**config.mk**
```make
export PLATFORM = asap7
export DESIGN_NAME = id_ex_stage
export DESIGN_NICKNAME = d
export VERILOG_FILES = /design/src/rtl/id_ex_stage.sv
export SDC_FILE = /design/constraint.sdc
export NUM_CORES = 1
export LEC_CHECK = 0
export BUFFER_PORTS_ARGS = -buffer_cell BUFx2_ASAP7_75t_R
export CORE_MARGIN = 0.75
export CORE_UTILIZATION = 56
export CORNER = BC
export CTS_CLUSTER_DIAMETER = 10
export DETAILED_ROUTE_END_ITERATION = 8
export PLACE_DENSITY = 0.88
export SYNTH_ARGS = -nofsm -noshare
export SYNTH_HDL_FRONTEND = slang
export SYNTH_SLANG_ARGS = --single-unit
```
**constraint.sdc**
```tcl
# times in ps, capacitances in fF
create_clock -name clk -period 445 [get_ports clk]
set_clock_uncertainty 20 [all_clocks]
set_input_delay 44.5 -clock clk [delete_from_list [all_inputs] [get_ports clk]]
set_output_delay 44.5 -clock clk [all_outputs]
set_load 1 [all_outputs]
```
**src/rtl/id_ex_stage.sv**
```systemverilog
// ID/EX pipeline register with load-use hazard detection and
// EX/MEM, MEM/WB operand forwarding onto the ALU inputs.
module id_ex_stage #(
  parameter int W   = 32,
  parameter int RW  = 5,
  parameter int SCW = 16
) (
  input  logic          clk,
  input  logic          rst_n,
  input  logic          flush,
  input  logic          id_valid,
  input  logic [RW-1:0] id_rs,
  input  logic [RW-1:0] id_rt,
  input  logic [RW-1:0] id_rd,
  input  logic [W-1:0]  id_rs_val,
  input  logic [W-1:0]  id_rt_val,
  input  logic [W-1:0]  id_imm,
  input  logic          id_alusrc,
  input  logic [1:0]    id_aluop,
  input  logic          id_memread,
  input  logic          id_memwrite,
  input  logic          id_regwrite,
  input  logic          id_memtoreg,
  input  logic          exmem_regwrite,
  input  logic [RW-1:0] exmem_rd,
  input  logic [W-1:0]  exmem_result,
  input  logic          memwb_regwrite,
  input  logic [RW-1:0] memwb_rd,
  input  logic [W-1:0]  memwb_result,
  output logic          stall,
  output logic          ex_valid,
  output logic [1:0]    ex_aluop,
  output logic [W-1:0]  ex_a,
  output logic [W-1:0]  ex_b,
  output logic [W-1:0]  ex_store_data,
  output logic [RW-1:0] ex_rd,
  output logic          ex_memread,
  output logic          ex_memwrite,
  output logic          ex_regwrite,
  output logic          ex_memtoreg,
  output logic [SCW-1:0] stall_count
);

  localparam logic [SCW-1:0] SC_MAX = '1;

  logic          valid;
  logic [RW-1:0] rs, rt, rd;
  logic [W-1:0]  rs_val, rt_val, imm;
  logic          alusrc;
  logic [1:0]    aluop;
  logic          memread, memwrite;
  logic          regwrite, memtoreg;

  logic rs_ex, rs_wb, rt_ex, rt_wb;
  logic [W-1:0] rt_fwd;

  // Load in EX feeding either source in ID: hold one cycle.
  assign stall = id_valid & valid & memread
               & (rd != '0)
               & ((rd == id_rs) | (rd == id_rt));

  always_ff @(posedge clk or negedge rst_n) begin
    if (!rst_n) begin
      valid    <= 1'b0;
      rs       <= '0;
      rt       <= '0;
      rd       <= '0;
      rs_val   <= '0;
      rt_val   <= '0;
      imm      <= '0;
      alusrc   <= 1'b0;
      aluop    <= 2'b0;
      memread  <= 1'b0;
      memwrite <= 1'b0;
      regwrite <= 1'b0;
      memtoreg <= 1'b0;
    end else if (flush | stall) begin
      valid    <= 1'b0;
      rs       <= '0;
      rt       <= '0;
      rd       <= '0;
      rs_val   <= '0;
      rt_val   <= '0;
      imm      <= '0;
      alusrc   <= 1'b0;
      aluop    <= 2'b0;
      memread  <= 1'b0;
      memwrite <= 1'b0;
      regwrite <= 1'b0;
      memtoreg <= 1'b0;
    end else begin
      valid    <= id_valid;
      rs       <= id_rs;
      rt       <= id_rt;
      rd       <= id_rd;
      rs_val   <= id_rs_val;
      rt_val   <= id_rt_val;
      imm      <= id_imm;
      alusrc   <= id_valid & id_alusrc;
      aluop    <= id_valid ? id_aluop : 2'b0;
      memread  <= id_valid & id_memread;
      memwrite <= id_valid & id_memwrite;
      regwrite <= id_valid & id_regwrite;
      memtoreg <= id_valid & id_memtoreg;
    end
  end

  always_ff @(posedge clk or negedge rst_n) begin
    if (!rst_n) begin
      stall_count <= '0;
    end else if (stall && stall_count != SC_MAX) begin
      stall_count <= stall_count + 1'b1;
    end
  end

  assign rs_ex = exmem_regwrite & (exmem_rd == rs) & (rs != '0);
  assign rs_wb = memwb_regwrite & (memwb_rd == rs) & (rs != '0);
  assign rt_ex = exmem_regwrite & (exmem_rd == rt) & (rt != '0);
  assign rt_wb = memwb_regwrite & (memwb_rd == rt) & (rt != '0);

  // EX/MEM is younger than MEM/WB, so it wins.
  always_comb begin
    ex_a = rs_val;
    if (rs_wb) ex_a = memwb_result;
    if (rs_ex) ex_a = exmem_result;
  end

  always_comb begin
    rt_fwd = rt_val;
    if (rt_wb) rt_fwd = memwb_result;
    if (rt_ex) rt_fwd = exmem_result;
  end

  assign ex_store_data = rt_fwd;
  assign ex_b          = alusrc ? imm : rt_fwd;

  assign ex_valid    = valid;
  assign ex_aluop    = aluop;
  assign ex_rd       = rd;
  assign ex_memread  = memread;
  assign ex_memwrite = memwrite;
  assign ex_regwrite = regwrite;
  assign ex_memtoreg = memtoreg;

endmodule

```
==> results of run 1 <==
-- worst max-delay path, stage by stage, from the launching register on --
cell and delay [ps]:
DFFASRHQNx1 51, XNOR2x2 29, OR4x1 30, OR3x1 74, OA211x2 63, AO21x2 19
BUFx2 15
-- routing by layer --
| layer | vias to the layer above | global-route usage | part of all wire |
|---|---|---|---|
| M4 | 265 | 0.0615 | 0.15 |
| M7 | - | 0 | 0 |
| M1 | 4034 | - | - |
| M5 | 0 | 0.0655 | 0.061 |
| M2 | 5888 | 0.335 | 0.26 |
| M3 | 1318 | 0.366 | 0.52 |
| M6 | 0 | 0 | 0 |
-- synthesized netlist by cell type (17+ instances only) --
cell type / count
OAI21x1: 33
OA21x2: 33
INVx1: 64
AND2x2: 99
NAND2x1: 38
AO21x1: 105
AO21x2: 24
XNOR2x2: 34
OA211x2: 65
DFFASRHQNx1: 135
BUFx2: 31
AND3x1: 17
-- kinds of logic after synthesis --
family                    after synthesis
other                                   1
xor gates and xnor gates               41
and+or+nand+nor                       205
buffers and inverters                 121
AOI/OAI and AO/OA                     266
DFF                                   135
-- cell type report --
| type | instances | area share |
|---|---|---|
| timing repair buffer | 689 | 0.295 |
| multi-input combinational | 512 | 0.312 |
| tap | 104 | 0.0177 |
| clock buffer | 18 | 0.0201 |
| inverter | 64 | 0.0164 |
| sequential | 135 | 0.298 |
| clock inverter | 13 | 0.00688 |
| tie | 135 | 0.0344 |
-- final timing paths --
check	to	start	slack (ps)
max in group asynchronous	stall_count[15]$_DFFE_PN0P_	rst_n	304
min	imm[24]$_DFF_PN0_	rst_n	0.2
max reg2reg	imm[13]$_DFF_PN0_	ex_rd[2]$_DFF_PN0_	106
min reg2reg	stall_count[14]$_DFFE_PN0P_	stall_count[14]$_DFFE_PN0P_	28
min in group clk	rs[0]$_DFF_PN0_	id_rs[0]	4
max	ex_a[17]	rs[4]$_DFF_PN0_	25
-- repair_timing --
item	CTS	global route
setup endpoints to repair	0	0
hold endpoints to repair	174	95
hold buffers	264	94
setup buffers	0	0
-- power breakdown --
part           leakage (nW)  internal, mW  switching, mW
logic                  76.0         0.200          0.141
registers              15.1         0.345         0.0130
clock network          4.15         0.233          0.207
total                  95.2         0.778          0.361
-- per-stage QoR --
stage / instance area, sq um / cells / worst slack (ps) / util
finish: 172 / 1670 / 24.9 / 0.864
global route: 172 / 1670 / 22.8 / 0.864
CTS: 165 / 1576 / 39.9 / 0.829
detailed placement: 141 / 1281 / 97.2 / 0.709
global placement: 141 / 1281 / 99.4 / 0.709
floorplan: 119 / 903 / 181 / -
-- flip-flops by register name, indices dropped and copies added, names as in the netlist, 2 cells and up --
| register | flops |
|---|---|
| rs_val | 32 |
| rt_val | 32 |
| stall_count | 16 |
| rs | 5 |
| ex_aluop | 2 |
| ex_rd | 5 |
| rt | 5 |
| imm | 32 |
==> results.yml, run 1 <==
outcome:
  status: "finished, final reports clean"
drt:
  routed_wl_um: 3740
  viasPerCell: 6.89
  m3_length_um: 1960
  drc: 0
  ant_nets: 0
  drt_iter0_drc: 303
  dr.pass1.iters: 5
  drt-m2-wl_um: 979
  via_count: 11500
  wl_m4_um: 571
  wl_per_cell_um: 2.24
pwr:
  power.density_nw_per_um2: 6640
  peakVddDrop_uv: 2920
  power_mw: 1.14
  power.leakage_nw: 95.2
global_routing:
  grt_max_degree: 98
  grt-ovfl-total: 0
  track_usage: 0.169
  grt_pass1_vias: 10400
  grt_first_pass_wirelength_um: 5240
synthesis:
  yosys_warnings: 1
  yosys_register_bits: 135
  yosysTopAreaCellShare: 0.453
  ys_seq_area_frac: 0.453
  yosys.area_share.xor_xnor: 0.0582
  async_reset_ff_frac: 1.00
  yosys.area.top_type: "DFFASRHQNx1"
  synth_area_per_cell_sq_um: 0.147
  synth_compound_area_frac: 0.242
  synth_area_sq_um: 113
  synth_comb_area_leader: "compound AO/OA/AOI/OAI gates"
  synth_adder_area_share: 0
  netlist-cell-type-count: 32
  synth_flop_cell: "DFFASRHQNx1"
  synth_cells: 769
  netlist_top_cells_area: "DFFASRHQNx1 (45%), AO21x1 (8.1%), AND2x2 (7.7%), OA211x2 (6.7%), XNOR2x2 (4.8%)"
  synthSimpleGateAreaFrac: 0.173
floorplanning:
  rows: 52
  coreArea_sq_um: 199
  die_w_um: 15.7
  die_h_um: 15.7
  die-area_sq_um: 246
  ios: 323
  start_util: 0.568
clock_network:
  root_buffer: "BUFx4"
  cts_buffers: 17
  clk_latency_ps: 62
  post_cts_resized: 0
  htree_levels: 4
  tritoncts: "built"
  clk_pin_slew_ps: 12
  cts.sinks: 135
  clk_path_buf_depth: 2
sta:
  min_period_ps: 420
  finalMaxSlewViolations: 0
  holdWs_ps: 0.239
  fin_setup_tns_ps: 0
  hold_viol: 0
  min_period_over_period: 0.944
  setup_viol: 0
  slew_headroom: 0.178
  rsz0062_at_grt: "no"
  fmax_mhz: 2380
  tightest_slew_ps: 263
min_path:
  hold_path_class: "in2async"
finish:
  fillCellCount: 683
  syn_to_final_growth_pct: 52.0
  final_common_cell: "BUFx2"
  nets: 1752
  antenna_cells: 0
  regArea_sq_um: 51.2
  drive_above_1_share: 0.640
  final_cell_mix: "BUFx2 (680), DFFASRHQNx1 (135), TIEHIx1 (135), AO21x1 (105), AND2x2 (99)"
  multi_input_area_sq_um: 53.5
placement:
  dp_hpwl_um: 2240
  portBuffers: 322
  gp_congestion: 0.593
worst_setup_path:
  worst-path-max-fanout: 32
  end_kind: "primary output"
  crit_arrival_ps: 356
  crit_required_ps: 381
  criticalPathCategory: "reg2out"
  rr_worst_depth: 7
  crit_path_start_kind: "register"
run:
  max_cap_viol_count: 0
Note: power is estimated with default switching activity, not from simulation.
==> run 2, diff against run 1 <==
- CORE_ASPECT_RATIO: not set -> 1.75
- CORE_UTILIZATION: 56 -> 47
- PLACE_DENSITY: 0.88 -> 0.79
- clock period: 445 -> 370 ps (I/O delays scaled with it)
==> results.yml, run 2 (synthesis results as in run 1) <==
outcome:
  status: "finished, violations left"
  violations: "setup timing"
placement:
  portBuffers: 322
  placed_area_sq_um: 143
  dp_cells: 1335
  place_ws_ps: 63.7
  dp_hpwl_um: 2260
  gp_congestion: 0.578
finish:
  drive_above_1_share: 0.662
  multi_input_area_sq_um: 53.7
  final_common_cell: "BUFx2"
  top_regs: "imm: 32 flops, rs_val: 32 flops, rt_val: 32 flops"
  design_area_sq_um: 181
  antenna_cells: 0
  finalCoreUtilization: 0.767
  regArea_sq_um: 51.2
  nets: 1847
  stdcell_count: 1812
  syn_to_final_growth_pct: 60.5
  final_cell_mix: "BUFx2 (757), DFFASRHQNx1 (135), TIEHIx1 (135), AO21x1 (105), AND2x2 (99)"
  fillCellCount: 964
pwr:
  peakVddDrop_uv: 3500
  power.leakage_nw: 102
  power.density_nw_per_um2: 8020
  power_mw: 1.45
sta:
  finalMaxSlewViolations: 0
  holdWs_ps: 0.849
  tightest_slew_ps: 125
  setup_viol: 1
  min_period_ps: 370
  fin_setup_tns_ps: -0.189
  fmax_mhz: 2700
  min_period_over_period: 1.00
  fin_ws_ps: -0.189
  slew_headroom: 0.610
  hold_viol: 0
drt:
  via_count: 11600
  ant_nets: 0
  routed_wl_um: 3810
  drt_iter0_drc: 223
  drc: 0
  dr.pass1.iters: 5
  wl_per_cell_um: 2.10
  viasPerCell: 6.42
floorplanning:
  start_util: 0.478
  die_w_um: 13.2
  coreArea_sq_um: 236
  rows: 75
  die_h_um: 22.0
  die-area_sq_um: 291
  ios: 323
min_path:
  hold_path_class: "in2async"
global_routing:
  grt_pass1_vias: 10500
  grt_max_degree: 64
  grt-ovfl-total: 0
  grt_first_pass_wirelength_um: 5170
  track_usage: 0.142
worst_setup_path:
  crit_arrival_ps: 313
  cp_top_family: "compound AO/OA/AOI/OAI gates"
  end_kind: "primary output"
  crit_required_ps: 313
  worst-path-max-fanout: 32
  crit_chain: "XNOR2x2 -> OR4x1 -> OR3x1 -> BUFx5 -> OA211x2 -> AO21x1 -> BUFx2"
  critPathSlowestCell: "DFFASRHQNx1"
  criticalPathCategory: "reg2out"
  cp.buffers_inverters: 2
  worst-r2r-setup-slack_ps: 50
  crit_path_start_kind: "register"
  crit_path_max_incr_delay_ps: 48
clock_network:
  root_buffer: "BUFx4"
  clk_latency_ps: 63
  htree_levels: 4
  cts.sinks: 135
  clk_path_buf_depth: 2
  tritoncts: "built"
  clk_pin_slew_ps: 12
  cts_buffers: 17
run:
  max_cap_viol_count: 0
==> run 2: changes by cell type in the layout (fill, tap and decap cells not counted), sizes merged <==
cell,change
OA211,+1
INV,-4
BUF,+99
==> run 2: area by class of cell <==
class	count	share of cell area
tap	150	0.0241
timing repair buffer	783	0.320
tie	135	0.0326
clock buffer	23	0.0254
sequential	135	0.282
multi-input combinational	513	0.296
clock inverter	9	0.00402
inverter	64	0.0155
==> run 2: repair_timing <==
action / 4_1_cts / 5_1_grt
gates resized for setup: 1 / 4
endpoints found under the setup margin: 15 / 84
setup buffers: 0 / 8
gates cloned: 0 / 1
hold buffers: 276 / 160
pin swaps: 0 / 12
endpoints found under the hold margin: 179 / 157
==> run 2: worst register-to-register path: cells and delay by family (launching register included) <==
kind | cells | stage delay (ps)
AOI/OAI and AO/OA | 1 | 39
xor gates and xnor gates | 1 | 32
buffers and inverters | 2 | 45
DFF | 1 | 56
and+or+nand+nor | 3 | 123
==> run 2: metal layers <==
| layer | vias to the layer above | wire (um) | global-route usage |
|---|---|---|---|
| M5 | 0 | 207 | 0.0454 |
| M4 | 226 | 469 | 0.0597 |
| M3 | 1101 | 2100 | 0.329 |
| M6 | 0 | 0 | 0 |
| M1 | 4228 | - | - |
| M7 | - | 0 | 0 |
| M2 | 6084 | 1030 | 0.254 |
==> run 2: worst paths after layout <==
kind / startpoint / end / depth (start not counted)
worst max-delay path: rs[2]$_DFF_PN0_ / ex_a[26] / 7
worst min-delay path: rst_n / imm[30]$_DFF_PN0_ / 4
worst max register to register: ex_rd[2]$_DFF_PN0_ / rt_val[26]$_DFF_PN0_ / 7
worst min register to register: stall_count[14]$_DFFE_PN0P_ / stall_count[14]$_DFFE_PN0P_ / 1
max in group asynchronous: rst_n / imm[2]$_DFF_PN0_ / 5
min in group clk: id_rt_val[11] / rt_val[11]$_DFF_PN0_ / 5
==> run 2: power by group <==
part | internal, mW | switching, mW
clock network | 0.359 | 0.234
logic | 0.255 | 0.175
registers | 0.415 | 0.0154
==> run 3, diff against run 2 <==
- CELL_PAD_IN_SITES_DETAIL_PLACEMENT: not set -> 0
- CELL_PAD_IN_SITES_GLOBAL_PLACEMENT: not set -> 1
- CORE_UTILIZATION: 47 -> 40
- PLACE_DENSITY: 0.79 -> not set
- PLACE_DENSITY_LB_ADDON: not set -> 0.1
- clock period: 370 -> 350 ps (I/O delays scaled with it)
==> results.yml, run 3 (synthesis results as in run 1) <==
outcome:
  status: "finished, final reports clean"
placement:
  place_ws_ps: 48.9
  dp_cells: 1348
  dp_hpwl_um: 2420
  gp_congestion: 0.583
  portBuffers: 322
drt:
  dr.pass1.iters: 4
  ant_nets: 0
  via_count: 10600
  m3_length_um: 1880
  drt-m2-wl_um: 1090
  drt_iter0_drc: 199
  routed_wl_um: 3490
  wl_m4_um: 355
  drc: 0
  wl_per_cell_um: 1.99
  viasPerCell: 6.02
worst_setup_path:
  crit_required_ps: 295
  end_kind: "primary output"
  worst-path-max-fanout: 32
  crit_arrival_ps: 293
  rr_worst_depth: 7
  crit_path_start_kind: "register"
  criticalPathCategory: "reg2out"
global_routing:
  grt_pass1_vias: 10100
  grt_first_pass_wirelength_um: 5160
  grt-ovfl-total: 0
  grt_max_degree: 83
  track_usage: 0.125
clock_network:
  clk_path_buf_depth: 2
  cts.sinks: 135
  root_buffer: "BUFx8"
  htree_levels: 4
  clk_latency_ps: 60
  tritoncts: "built"
  clk_pin_slew_ps: 9
  cts_buffers: 17
finish:
  nets: 1781
  multi_input_area_sq_um: 53.8
  stdcell_count: 1760
  final_common_cell: "BUFx2"
  top_regs: "imm: 32 flops, rs_val: 32 flops, rt_val: 32 flops"
  fillCellCount: 1608
  drive_above_1_share: 0.648
  final_cell_mix: "BUFx2 (681), DFFASRHQNx1 (135), TIEHIx1 (135), AO21x1 (105), AND2x2 (99)"
  syn_to_final_growth_pct: 58.6
  regArea_sq_um: 51.2
  antenna_cells: 0
sta:
  setup_viol: 0
  slew_headroom: 0.498
  min_period_ps: 348
  tightest_slew_ps: 161
  fmax_mhz: 2870
  fin_ws_ps: 2.06
  hold_viol: 0
  finalMaxSlewViolations: 0
  min_period_over_period: 0.994
  rsz0062_at_grt: "yes"
min_path:
  hold_path_depth: 5
  hold_path_class: "in2reg"
floorplanning:
  die_w_um: 14.2
  start_util: 0.402
  rows: 82
  die-area_sq_um: 337
  die_h_um: 23.7
  ios: 323
  coreArea_sq_um: 281
pwr:
  power.density_nw_per_um2: 9590
  peakVddDrop_uv: 5040
  power_mw: 1.72
  power.leakage_nw: 102
run:
  max_cap_viol_count: 0
## run 3: cell types whose count changed in the layout (fill, tap and decap cells not counted), sizes merged
cell / previous run / this run
INV: 73 / 69
BUF: 806 / 743
OR2: 3 / 4
## run 3: layout make-up
| class | instances | area share |
|---|---|---|
| tap | 164 | 0.0267 |
| inverter | 64 | 0.0157 |
| multi-input combinational | 514 | 0.300 |
| clock inverter | 5 | 0.00212 |
| tie | 135 | 0.0330 |
| sequential | 135 | 0.286 |
| clock buffer | 27 | 0.0384 |
| timing repair buffer | 716 | 0.298 |
## run 3: layer usage
layer | up-vias | part of all wire | GRT usage
M7 | - | 0 | 0
M6 | 2 | 0 | 0
M5 | 2 | 0.049 | 0.0483
M4 | 170 | 0.10 | 0.0423
M3 | 634 | 0.54 | 0.285
M2 | 5685 | 0.31 | 0.229
M1 | 4097 | - | -
## run 3: worst max-delay path, cell delays in order, from the launching register on
cell and delay, ps:
DFFASRHQNx1 47, XNOR2x2 27, OR4x1 28, OR3x1 24, BUFx10 20, OA211x2 40, AO21x2 19, BUFx3 13
## run 3: path summary, 6_finish.rpt
kind,from,endpoint,slack [ps]
min in group asynchronous,rst_n,rs_val[5]$_DFF_PN0_,3
setup reg to reg,ex_rd[2]$_DFF_PN0_,imm[30]$_DFF_PN0_,37
hold reg to reg,stall_count[14]$_DFFE_PN0P_,stall_count[14]$_DFFE_PN0P_,24
hold / removal,id_regwrite,ex_regwrite$_DFF_PN0_,0.9
max in group asynchronous,rst_n,imm[30]$_DFF_PN0_,196
setup / recovery,rs[4]$_DFF_PN0_,ex_a[21],2
## run 3: timing repair
action / 4_1_cts / 5_1_grt
pin swaps: 1 / 17
setup endpoints to repair: 92 / 67
setup buffers: 2 / 13
hold buffers: 279 / 84
endpoints found under the hold margin: 181 / 95
gates resized for setup: 5 / 17
gates cloned: 1 / 1
## run 3: power by group
part | internal (mW) | leakage [nW] | switching, mW
clock | 0.558 | 7.02 | 0.269
sequential | 0.440 | 15.1 | 0.0146
combinational | 0.260 | 79.9 | 0.175
## run 3: metrics by stage
step	utilization	hold slack, ps	setup TNS [ps]	area [sq um]
floorplan	-	-1.90	0	119
global placement	0.510	22.4	0	143
detailed placement	0.510	23.6	0	143
CTS	0.610	-32.2	0	171
global route	0.637	-1.48	-58.1	179
finish	0.637	0.908	0	179
